**config.mk**
```make
export PLATFORM = ihp-sg13g2
export DESIGN_NAME = pipeline_hazard_unit
export DESIGN_NICKNAME = d
export VERILOG_FILES = /design/src/rtl/pipeline_pkg.sv /design/src/rtl/pipeline_hazard_unit_forwarding_unit.sv /design/src/rtl/pipeline_hazard_unit.sv
export SDC_FILE = /design/constraint.sdc
export NUM_CORES = 1
export LEC_CHECK = 0
export ABC_AREA = 1
export BUFFER_PORTS_ARGS = -buffer_cell sg13g2_buf_2
export CORE_MARGIN = 20
export CORE_UTILIZATION = 37
export CTS_CLUSTER_DIAMETER = 120
export DETAILED_ROUTE_END_ITERATION = 10
export GPL_ROUTABILITY_DRIVEN = 1
export PLACE_DENSITY = 0.81
export SETUP_SLACK_MARGIN = 0.2
export SYNTH_ARGS = -nofsm -noshare
export SYNTH_HDL_FRONTEND = slang
export SYNTH_SLANG_ARGS = --single-unit
```
**constraint.sdc**
```tcl
create_clock -name clk -period 0.8 [get_ports clk]
set_input_delay 0.08 -clock clk [delete_from_list [all_inputs] [get_ports clk]]
set_output_delay 0.08 -clock clk [all_outputs]
set_load 0.02 [all_outputs]
```
**src/rtl/pipeline_pkg.sv**
```systemverilog
// Shared encodings for the pipeline hazard unit: PC-mux selects, forwarding
// selects, wait-state FSM states and the resolved per-cycle hazard action.
package pipeline_pkg;

    localparam logic [1:0] PC_SEL_SEQ  = 2'b00;
    localparam logic [1:0] PC_SEL_BR   = 2'b01;
    localparam logic [1:0] PC_SEL_JAL  = 2'b10;
    localparam logic [1:0] PC_SEL_JALR = 2'b11;

    localparam logic [1:0] FWD_RF    = 2'b00;
    localparam logic [1:0] FWD_EXMEM = 2'b10;
    localparam logic [1:0] FWD_MEMWB = 2'b01;

    typedef enum logic {
        ST_RUN  = 1'b0,
        ST_WAIT = 1'b1
    } fsm_state_e;

    typedef enum logic [1:0] {
        ACT_NORMAL,
        ACT_LOAD_USE,
        ACT_REDIRECT,
        ACT_FREEZE
    } hazard_act_e;

endpackage

```
**src/rtl/pipeline_hazard_unit_forwarding_unit.sv**
```systemverilog
// Operand forwarding select for one EX-stage source register; the younger
// EX/MEM result wins over MEM/WB, and x0 is never forwarded.
module forwarding_unit
    import pipeline_pkg::*;
#(
    parameter int unsigned REG_AW = 5
) (
    input  logic [REG_AW-1:0] rs,
    input  logic [REG_AW-1:0] ex_mem_rd,
    input  logic              ex_mem_reg_write,
    input  logic [REG_AW-1:0] mem_wb_rd,
    input  logic              mem_wb_reg_write,
    output logic [1:0]        fwd
);

    logic ex_mem_hit;
    logic mem_wb_hit;

    assign ex_mem_hit = ex_mem_reg_write && (ex_mem_rd != '0) && (ex_mem_rd == rs);
    assign mem_wb_hit = mem_wb_reg_write && (mem_wb_rd != '0) && (mem_wb_rd == rs);

    always_comb begin
        // NOTE: assign a default before any branch so no latch can be inferred.
        fwd = FWD_RF;
        if (ex_mem_hit) begin
            fwd = FWD_EXMEM;
        end else if (mem_wb_hit) begin
            fwd = FWD_MEMWB;
        end
    end

endmodule

```
**src/rtl/pipeline_hazard_unit.sv**
```systemverilog
// Pipeline control for the 5-stage core: forwarding, load-use stall, redirect
// and MMIO wait-state freeze. Optional perf counters under PIPE_PERF_CNT_EN.
module pipeline_hazard_unit
    import pipeline_pkg::*;
#(
    parameter int unsigned REG_AW    = 5,
    parameter int unsigned MMIO_WAIT = 2,
    parameter int unsigned WAIT_CW   = 4,
    parameter int unsigned CNT_W     = 16
) (
    input  logic              clk,
    input  logic              rst,
    input  logic [REG_AW-1:0] if_id_rs1,
    input  logic [REG_AW-1:0] if_id_rs2,
    input  logic [REG_AW-1:0] id_ex_rs1,
    input  logic [REG_AW-1:0] id_ex_rs2,
    input  logic [REG_AW-1:0] id_ex_rd,
    input  logic              id_ex_mem_read,
    input  logic [REG_AW-1:0] ex_mem_rd,
    input  logic              ex_mem_reg_write,
    input  logic              ex_mem_mmio,
    input  logic [REG_AW-1:0] mem_wb_rd,
    input  logic              mem_wb_reg_write,
    input  logic              branch_taken,
    input  logic              jal,
    input  logic              jalr,
    output logic [1:0]        fwd_a,
    output logic [1:0]        fwd_b,
    output logic [1:0]        pc_sel,
    output logic              pc_en,
    output logic              if_id_en,
    output logic              id_ex_en,
    output logic              ex_mem_en,
    output logic              mem_wb_en,
    output logic              if_id_flush,
    output logic              id_ex_flush,
    output logic [CNT_W-1:0]  perf_stall,
    output logic [CNT_W-1:0]  perf_flush,
    output logic [CNT_W-1:0]  perf_mmio
);

    localparam logic [WAIT_CW-1:0] WAIT_LAST = WAIT_CW'(MMIO_WAIT);

    logic [1:0]         fwd_a_raw;
    logic [1:0]         fwd_b_raw;
    fsm_state_e         state;
    logic [WAIT_CW-1:0] wait_cnt;
    logic               freeze;
    logic               redirect;
    logic               load_use;
    hazard_act_e        act;

    forwarding_unit #(.REG_AW(REG_AW)) u_fwd_a (
        .rs               (id_ex_rs1),
        .ex_mem_rd        (ex_mem_rd),
        .ex_mem_reg_write (ex_mem_reg_write),
        .mem_wb_rd        (mem_wb_rd),
        .mem_wb_reg_write (mem_wb_reg_write),
        .fwd              (fwd_a_raw)
    );

    forwarding_unit #(.REG_AW(REG_AW)) u_fwd_b (
        .rs               (id_ex_rs2),
        .ex_mem_rd        (ex_mem_rd),
        .ex_mem_reg_write (ex_mem_reg_write),
        .mem_wb_rd        (mem_wb_rd),
        .mem_wb_reg_write (mem_wb_reg_write),
        .fwd              (fwd_b_raw)
    );

    assign fwd_a = rst ? FWD_RF : fwd_a_raw;
    assign fwd_b = rst ? FWD_RF : fwd_b_raw;

    // Freeze starts in the same cycle the access reaches EX/MEM; the release
    // cycle lets the pipeline advance so that access cannot re-trigger.
    always_comb begin
        freeze = 1'b0;
        if (MMIO_WAIT > 0) begin
            case (state)
                ST_RUN:  freeze = ex_mem_mmio;
                ST_WAIT: freeze = (wait_cnt < WAIT_LAST);
                default: freeze = 1'b0;
            endcase
        end
    end

    // NOTE: sequential state uses non-blocking assignments only.
    always_ff @(posedge clk or posedge rst) begin
        if (rst) begin
            state    <= ST_RUN;
            wait_cnt <= '0;
        end else begin
            case (state)
                ST_RUN: begin
                    if ((MMIO_WAIT > 0) && ex_mem_mmio) begin
                        state    <= ST_WAIT;
                        wait_cnt <= WAIT_CW'(1);
                    end
                end
                ST_WAIT: begin
                    if (wait_cnt >= WAIT_LAST) begin
                        state    <= ST_RUN;
                        wait_cnt <= '0;
                    end else begin
                        wait_cnt <= wait_cnt + WAIT_CW'(1);
                    end
                end
                default: begin
                    state    <= ST_RUN;
                    wait_cnt <= '0;
                end
            endcase
        end
    end

    assign redirect = jalr || jal || branch_taken;
    assign load_use = id_ex_mem_read && (id_ex_rd != '0) &&
                      ((id_ex_rd == if_id_rs1) || (id_ex_rd == if_id_rs2));

    always_comb begin
        if (freeze) begin
            act = ACT_FREEZE;
        end else if (redirect) begin
            act = ACT_REDIRECT;
        end else if (load_use) begin
            act = ACT_LOAD_USE;
        end else begin
            act = ACT_NORMAL;
        end
    end

    always_comb begin
        pc_sel      = PC_SEL_SEQ;
        pc_en       = 1'b1;
        if_id_en    = 1'b1;
        id_ex_en    = 1'b1;
        ex_mem_en   = 1'b1;
        mem_wb_en   = 1'b1;
        if_id_flush = 1'b0;
        id_ex_flush = 1'b0;
        if (rst) begin
            {pc_en, if_id_en, id_ex_en, ex_mem_en, mem_wb_en} = '0;
            if_id_flush = 1'b1;
            id_ex_flush = 1'b1;
        end else begin
            case (act)
                ACT_FREEZE: begin
                    {pc_en, if_id_en, id_ex_en, ex_mem_en, mem_wb_en} = '0;
                end
                ACT_REDIRECT: begin
                    if (jalr) begin
                        pc_sel = PC_SEL_JALR;
                    end else if (jal) begin
                        pc_sel = PC_SEL_JAL;
                    end else begin
                        pc_sel = PC_SEL_BR;
                    end
                    if_id_flush = 1'b1;
                    id_ex_flush = 1'b1;
                end
                ACT_LOAD_USE: begin
                    pc_en       = 1'b0;
                    if_id_en    = 1'b0;
                    id_ex_flush = 1'b1;
                end
                default: ;
            endcase
        end
    end

`ifdef PIPE_PERF_CNT_EN
    localparam logic [CNT_W-1:0] CNT_MAX = '1;

    logic [CNT_W-1:0] stall_q;
    logic [CNT_W-1:0] flush_q;
    logic [CNT_W-1:0] mmio_q;

    always_ff @(posedge clk or posedge rst) begin
        if (rst) begin
            stall_q <= '0;
            flush_q <= '0;
            mmio_q  <= '0;
        end else begin
            if ((act == ACT_LOAD_USE) && (stall_q != CNT_MAX)) stall_q <= stall_q + CNT_W'(1);
            if ((act == ACT_REDIRECT) && (flush_q != CNT_MAX)) flush_q <= flush_q + CNT_W'(1);
            if ((act == ACT_FREEZE)   && (mmio_q  != CNT_MAX)) mmio_q  <= mmio_q  + CNT_W'(1);
        end
    end

    assign perf_stall = stall_q;
    assign perf_flush = flush_q;
    assign perf_mmio  = mmio_q;
`else
    assign perf_stall = '0;
    assign perf_flush = '0;
    assign perf_mmio  = '0;
`endif

endmodule

```
=== After elaboration in Yosys (flattened, before gate mapping) ===
Index checks and enable logic that the tools add are counted.

* Register bits after elaboration: 5
* Input port bits: 44
* Output and inout port bits: 61
* Word-level logic and storage cells: 60

* Reduce and logical (&&, ||, !) cells: 16
* Order comparisons: 2
* Equality and inequality tests: 10
* Bitwise gates (word level): 1
* Muxes and demuxes: 28
* Add/sub/neg operators: 1

{| class="wikitable"
|+ Operators with widths
! cell !! count
|-
| 5-bit == test || 6
|-
| 2-bit 2-to-1 mux || 10
|-
| 5-bit nonzero test || 3
|-
| 1-bit 2-to-1 mux || 13
|-
| 1-bit logical AND || 8
|-
| 4-bit 2-to-1 mux || 2
|-
| 4-bit case mux with 2 select lines || 1
|-
| 4-bit by 1-bit adder with 4-bit output, second input constant || 1
|-
| 2-bit == test, second input constant || 2
|-
| 4-bit by 2-bit greater-or-equal comparator with 1-bit output, second input constant || 1
|-
| 4-bit by 2-bit less-than comparator with 1-bit output, second input constant || 1
|-
| 1-bit case mux with 2 select lines || 2
|-
| 2-bit OR reduction || 2
|-
| 1-bit logical OR || 3
|-
| 2-bit by 1-bit == test with 1-bit output, second input constant || 1
|-
| 2-bit != test, second input constant || 1
|-
| 1-bit inverter || 1
|}

=== Longest topological paths before layout ===
Gate-level depths: netlist (run 1).

* Depth in word-level cells: 10
* Gate-level depth with buffers: 7

=== Cells and area by module ===
From an unflattened synthesis (run 1), not the netlist that was laid out.

* Cells, all modules: 192
* Area total of the unflattened synthesis: 1741.7 sq um

{| class="wikitable"
|+ Modules (own cells, without submodules)
! module !! cells an instance !! area each (sq um) !! instances !! sequential area each (sq um)
|-
| pipeline_hazard_unit || 106 || 1019.7 || 1 || 147.0
|-
| forwarding_unit || 43 || 361.0 || 2 || 0.0
|}

=== Worst setup path before layout (run 1) ===
OpenSTA, ideal clock, no wires.

* Kind: flip-flop to output port
* From: reg state
* To: out pc_en
* Cell stages (with the launch flop): 7
* Arrival: 0.877 ns
* Setup slack: -0.157 ns
* Buffers on the path: 1
* Path through: dfrbpq_1 -> nor2_2 -> a21oi_2 -> nor2_2 -> inv_1 -> a21oi_1 -> buf_1

* Word-level cells in the longest chain between the ends: 7
* Elaborated cells on any way between the ends: 8
* Those cells by class: eq/ne (2); mux (4); bitwise (1); reduce/logical (1)

{| class="wikitable"
|+ Ends and longest elaborated chain
! element !! line !! source
|-
| from (decl) || pipeline_hazard_unit.sv:46 || <nowiki>fsm_state_e state;</nowiki>
|-
| from (signal assigned) || pipeline_hazard_unit.sv:90 || <nowiki>state <= ST_RUN;</nowiki>
|-
| from (signal assigned) || pipeline_hazard_unit.sv:96 || <nowiki>state <= ST_WAIT;</nowiki>
|-
| from (signal assigned) || pipeline_hazard_unit.sv:102 || <nowiki>state <= ST_RUN;</nowiki>
|-
| 1-bit inverter || - ||
|-
| 1-bit case mux with 2 select lines * || pipeline_hazard_unit.sv:79 || <nowiki>case (state)</nowiki>
|-
| 2-bit 2-to-1 mux * || pipeline_hazard_unit.sv:121 || <nowiki>if (freeze) begin</nowiki>
|-
| 2-bit by 1-bit == test with 1-bit output / 2-bit == test (equally long branches) || - ||
|-
| 2-bit OR reduction (no line) * || - ||
|-
| 1-bit 2-to-1 mux * (2 in a row) || - ||
|-
| to (decl) || pipeline_hazard_unit.sv:30 || <nowiki>output logic pc_en,</nowiki>
|}

Every way passes the cells marked *; elsewhere a longest branch is shown, timed or not.

=== Final worst setup path (run 1) ===
* From: reg state
* To: out pc_en

* Word-level cells in the longest chain between the ends: 7
* Elaborated cells on any way between the ends: 8
* Those cells by class: eq/ne (2); mux (4); bitwise (1); reduce/logical (1)

{| class="wikitable"
|+ Ends and longest elaborated chain
! element !! line !! source
|-
| 1-bit inverter || - ||
|-
| 1-bit case mux with 2 select lines * || pipeline_hazard_unit.sv:79 ||
|-
| 2-bit 2-to-1 mux * || pipeline_hazard_unit.sv:121 ||
|-
| 2-bit by 1-bit == test with 1-bit output / 2-bit == test (equally long branches) || pipeline_hazard_unit.sv:146 || <nowiki>case (act)</nowiki>
|-
| 2-bit OR reduction (no line) * || - ||
|-
| 1-bit 2-to-1 mux * || pipeline_hazard_unit.sv:146 ||
|-
| 1-bit 2-to-1 mux * || pipeline_hazard_unit.sv:141 || <nowiki>if (rst) begin</nowiki>
|}

Marked as above.

==> reports/metrics.csv, run 1 <==
metric,value,unit
relSlewSlack,0.932,
violations,negative setup slack,
yosysUniqueCellTypes,24,
antennaDiodeCount,0,
start_util,0.390,
p_int,0.706,mW
root_buffer,buf_2,
syn_area,1480,sq um
drt_iter0_drc,25,
min_period,0.893,ns
end_kind,output pin,
clk_latency,0.14,ns
startpoint_type,flop,
multi_input_area,965,sq um
tightest_slew,0.171,ns
synth_top_area_cell,buf_1,
drv_fanout,0,
hold_viol_final,0,
vias_per_cell,4.49,
power_leakage,105,nW
cts_buffers,3,
clk_pin_slew,0.04,ns
cp.required,0.72,ns
cts_tree,built,
nFillCells,219,
ys_ff_latch,3,
fin_nets,249,
wire_per_inst,27.0,microns
gp_congestion,0.598,
vdd_drop_max,1.91,mV
cts_sinks,3,
postLayoutCellArea,2430,sq um
p_switching,0.537,mW
numPortBuffers,56,
drive_gt1_frac,0.417,
vias,916,
swShare,0.432,
setup_viol,9,
dp_hpwl,4400,microns
grt_pass1_vias,973,
max_freq,1120,MHz
synth_area_leaders,"buf_1, xor2_1, xnor2_1",
crit_slowest_cell,dfrbpq_2,
tap_cells,0,
worst_clock_skew,0.00741,ns
avgSynthCellArea,10.3,sq um
grt_pass1_wl,7680,microns
drtAntennaViolNets,0,
cts.htree.levels,1,
routed_wl,5520,microns
dp_slack,-0.00934,ns
path_cells,"nor2_2, a21oi_2, nor2_2, inv_2, a21oi_2, buf_2",
synth_commonest_cells,"buf_1, xor2_1, xnor2_1",
hold_path_class,primary input to flop,
core_area,3800,sq um
synthFlopType,dfrbpq_1,
fp.dieArea,10700,sq um
place_area,2000,sq um
p_per_area,513,nW/um^2
gr-total-overflow,0,
firstDrtPassIters,4,
num_io_pins,105,
grt_start_max_net_pins,6,
die_w,103,microns
yosysSeqAreaShare,0.0990,
postSynthCellCount,144,
die_h,103,microns
finalMaxSlewViolations,0,
syn2layout_area_growth,63.4,%
regArea,149,sq um
rsz0062_at_grt,true,
synth_most_common_cell,buf_1,
seq_power_share,0.288,
setup_ws,-0.0932,ns
combPwrFrac,0.605,
setup_tns,-0.601,ns
drc,0,
cp_max_fo,4,
critPathMaxStageDelay,0.21,ns
grt.total_usage,0.0690,
critPathKind,flop to output pin,
rows,16,
netlist.area_leader.share,0.249,
maxCapViolCount,0,
cts_buffer_depth,2,
clkPwrFrac,0.108,
status,finished with violations,
antenna_found_initial,0,
crit_arrival,0.81,ns
ys_warn_count,1,
finalCritPeriodShare,1.12,
[repair_timing]
action | in CTS | in global routing
hold buffers | 0 | 0
gates cloned | 0 | 0
pin swaps | 13 | 10
gates resized for setup | 24 | 6
setup endpoints to repair | 14 | 15
setup buffers | 1 | 1
[cell usage in the layout, fill, tap and decap left out, types with 2 or more instances in the layout]
cell type / instances
nor2_1: 5
buf_2: 43
nand2_2: 3
nand2b_1: 2
nor2_2: 6
inv_2: 2
a21oi_2: 5
tielo: 48
buf_16: 4
xor2_1: 16
buf_1: 3
dfrbpq_1: 2
nand2_1: 6
xnor2_1: 13
nor2b_1: 2
a21oi_1: 4
nand3_1: 4
inv_1: 7
buf_8: 13
o21ai_1: 2
nor3_2: 5
[state kept, by name, indices dropped and copies added, names as in the netlist]
| signal | flops |
|---|---|
| state | 1 |
| wait_cnt | 2 |
[power by group through the flow]
stage	Combinational, mW	Sequential, mW	Clock (mW)
global route	0.810	0.363	0.143
finish	0.752	0.358	0.134
detailed placement	0.642	0.356	0
floorplan	0.459	0.348	0
global placement	0.635	0.354	0
CTS	0.720	0.354	0.126
[final timing paths]
kind	slack, ns	end	cells past startpoint	startpoint
max	-0.09	pc_en	6	state
min	0.16	wait_cnt[0]	3	ex_mem_mmio
max reg2reg	0.17	wait_cnt[0]	4	state
min reg2reg	0.30	wait_cnt[0]	1	wait_cnt[0]
max in group asynchronous	0.43	wait_cnt[0]	3	rst
min in group asynchronous	0.34	state	3	rst
[worst max-delay path: cells and delay by family, from the launching register on]
kind,cells,cell delay (ns)
AOI/OAI and AO/OA,2,0.13
DFF,1,0.21
and+or+nand+nor,2,0.16
buffers and inverters,2,0.17
[metal layers]
| metal | routed length [microns] | track usage |
|---|---|---|
| Metal5 | 0 | 0 |
| Metal3 | 2030 | 0.0933 |
| Metal4 | 88 | 0 |
| Metal2 | 3400 | 0.197 |
[cell families after synthesis]
group | count (synthesis) | synth area share
xor gates and xnor gates | 29 | 0.284
other | 1 | 0.00489
buffers and inverters | 60 | 0.284
AOI/OAI and AO/OA | 12 | 0.0819
and+or+nand+nor | 39 | 0.247
DFF | 3 | 0.0990
[per-stage QoR]
stage	power [mW]	util	hold WS [ns]	cells
after floorplan	0.807	-	0.197	191
after global placement	0.989	0.525	0.289	198
after detailed placement	0.998	0.525	0.293	198
after CTS	1.20	0.628	0.166	203
after global routing	1.32	0.638	0.176	204
final	1.24	0.638	0.162	204
[final cells by class]
cell class              instances  area share
multi-input cells              80       0.398
repair buffers                 60       0.360
tie cells                      48       0.144
flip-flops and latches          3      0.0613
inverters                       9      0.0239
clock buffers                   3      0.0112
clock inverters                 1     0.00224
Power figures use the tool's default switching activity.
==> inputs of run 2 (changes only) <==
--- a/config.mk
+++ b/config.mk
@@ -7,7 +7,7 @@
 export LEC_CHECK = 0
 export ABC_AREA = 1
 export BUFFER_PORTS_ARGS = -buffer_cell sg13g2_buf_2
-export CORE_MARGIN = 20
+export CORE_MARGIN = 17
 export CORE_UTILIZATION = 37
 export CTS_CLUSTER_DIAMETER = 120
 export DETAILED_ROUTE_END_ITERATION = 10
==> run 2 against run 1 <==
Compared with the run above: the flow still finishes with violations (negative setup slack); global-route usage up 0.22 points; flip-flop and latch count unchanged; critical path depth up 3; clock-buffer cell count unchanged; largest power group unchanged.
==> reports/metrics.csv, run 2 (synthesis results as in run 1) <==
metric,value,unit,change
status,finished with violations,,unchanged
violations,negative setup slack,,unchanged
gp_congestion,0.586,,was 0.598
setup_viol,10,,was 9
largest_reg_flops,2,,unchanged
crit_arrival,0.90,ns,was 0.81 ns
finalCritPeriodShare,1.12,,about the same
antenna_found_initial,0,,unchanged
cts_sinks,3,,unchanged
grt_pass1_vias,907,,was 973
grt_start_max_net_pins,6,,unchanged
routed_wl,5200,microns,was 5520 microns
startpoint_type,flop,,unchanged
hold_path_class,primary input to flop,,unchanged
relSlewSlack,0.936,,was 0.932
numPortBuffers,56,,unchanged
tap_cells,0,,unchanged
tightest_slew,0.159,ns,was 0.171 ns
layout_common_cells,"tielo, buf_2, xor2_1, buf_8, xnor2_1",,"was tielo, buf_2, xor2_1"
seq_power_share,0.256,,was 0.288
crit_top_cell,buf_1,,
num_io_pins,105,,unchanged
place_area,2000,sq um,unchanged
grt_pass1_wl,6960,microns,was 7680 microns
multi_input_area,958,sq um,was 965 sq um
crit_slowest_cell,dfrbpq_2,,unchanged
postLayoutCellArea,2550,sq um,was 2430 sq um
cts_tree,built,,unchanged
place_inst,198,,unchanged
end_kind,flop,,was output pin
power_leakage,105,nW,about the same
drt_iter0_drc,47,,was 25
combPwrFrac,0.658,,was 0.605
die_h,97.3,microns,was 103 microns
critPathKind,flop to flop,,was flop to output pin
finish.utilization,0.671,,was 0.638
max_freq,1110,MHz,was 1120 MHz
gr-total-overflow,0,,unchanged
min_period,0.897,ns,was 0.893 ns
swShare,0.399,,was 0.432
die_w,97.3,microns,was 103 microns
vias,890,,was 916
r2r_setup_slack,-0.1,ns,was 0.17 ns
power,1.39,mW,was 1.24 mW
reg_top3,"wait_cnt (2), state (1)",,unchanged
fin_nets,256,,was 249
setup_tns,-0.695,ns,was -0.601 ns
crit_path_end,wait_cnt[1],,was pc_en
cts_buffers,3,,unchanged
start_util,0.390,,unchanged
setup_ws,-0.0972,ns,was -0.0932 ns
clk_pin_slew,0.03,ns,was 0.04 ns
largest_register,wait_cnt,,unchanged
cts_hold_buf,0,,unchanged
r2r-end,wait_cnt[1],,was wait_cnt[0]
layout_commonest_cell,tielo,,unchanged
clkPwrFrac,0.086,,was 0.108
fp.dieArea,9470,sq um,was 10700 sq um
hold_viol_final,0,,unchanged
rsz0062_at_grt,true,,unchanged
r2r_start,state,,unchanged
drv_fanout,0,,unchanged
dp_hpwl,3950,microns,was 4400 microns
clk_latency,0.13,ns,was 0.14 ns
drive_gt1_frac,0.398,,was 0.417
fin_cells,211,,was 204
cts_buffer_depth,2,,unchanged
path_cells,"nor2_2, buf_1, buf_1, buf_1, buf_1, buf_1, buf_1, inv_1, a21oi_2",,"was nor2_2, a21oi_2, nor2_2, inv_2, a21oi_2, buf_2"
maxCapViolCount,0,,unchanged
nFillCells,188,,was 219
firstDrtPassIters,4,,unchanged
startpoint,state,,unchanged
p_int,0.834,mW,was 0.706 mW
vias_per_cell,4.22,,was 4.49
root_buffer,buf_2,,unchanged
worst_clock_skew,0.00318,ns,was 0.00741 ns
reg2reg_depth,9,,was 4
regArea,149,sq um,unchanged
finalMaxSlewViolations,0,,unchanged
grt.total_usage,0.0713,,was 0.0690
wire_per_inst,24.7,microns,was 27.0 microns
rows,16,,unchanged
cp.required,0.80,ns,was 0.72 ns
critPathMaxStageDelay,0.20,ns,was 0.21 ns
cp_max_fo,3,,was 4
syn2layout_area_growth,71.9,%,was 63.4%
drtAntennaViolNets,0,,unchanged
core_area,3800,sq um,unchanged
hold_ws,0.183,ns,was 0.162 ns
drc,0,,unchanged
p_switching,0.553,mW,was 0.537 mW
antennaDiodeCount,0,,unchanged
p_per_area,544,nW/um^2,was 513 nW/um^2
vdd_drop_max,1.91,mV,about the same
cts.htree.levels,1,,unchanged
dp_slack,-0.00322,ns,was -0.00934 ns
## run 2: critical path: cells and delay by family, from the launching register on
| family | cells | cell delay (ns) |
|---|---|---|
| DFF | 1 | 0.20 |
| buffers and inverters | 7 | 0.42 |
| AOI/OAI and AO/OA | 1 | 0.08 |
| and+or+nand+nor | 1 | 0.08 |
## run 2: cell type report
type,count,area share
Clock buffer,3,0.0107
Clock inverter,1,0.00213
Inverter,9,0.0206
Multi-Input combinational cell,80,0.376
Sequential cell,3,0.0583
Tie cell,48,0.137
Timing Repair Buffer,67,0.396
## run 2: power groups by stage
stage	Combinational [mW]	Sequential [mW]	Clock, mW
6_report	0.913	0.356	0.119
5_1_grt	0.985	0.363	0.135
2_1_floorplan	0.459	0.348	0
3_5_place_dp	0.632	0.355	0
3_3_place_gp	0.631	0.353	0
4_1_cts	0.796	0.348	0.122
## run 2: how the worst min path moves through the flow
stage	start	end	slack, ns	cells after the start
finish	ex_mem_mmio	wait_cnt[0]	0.18	3
global route	ex_mem_mmio	wait_cnt[0]	0.19	3
CTS	ex_mem_mmio	state	0.17	3
detailed placement	wait_cnt[1]	wait_cnt[1]	0.29	1
global placement	wait_cnt[0]	wait_cnt[0]	0.29	1
floorplan	rst	fwd_a[1]	0.20	1
## run 2: routing by layer
metal / global-route usage / share of wire / routed length (microns)
Metal5: 0 / 0 / 0
Metal4: 0.00685 / 0.065 / 337
Metal3: 0.0886 / 0.36 / 1860
Metal2: 0.207 / 0.58 / 3010
## run 2: repair_timing
action,in CTS,in global routing
endpoints found under the setup margin,13,15
pin swaps,18,9
setup buffers,7,2
endpoints found under the hold margin,0,0
gates resized for setup,25,9
cloned,0,0
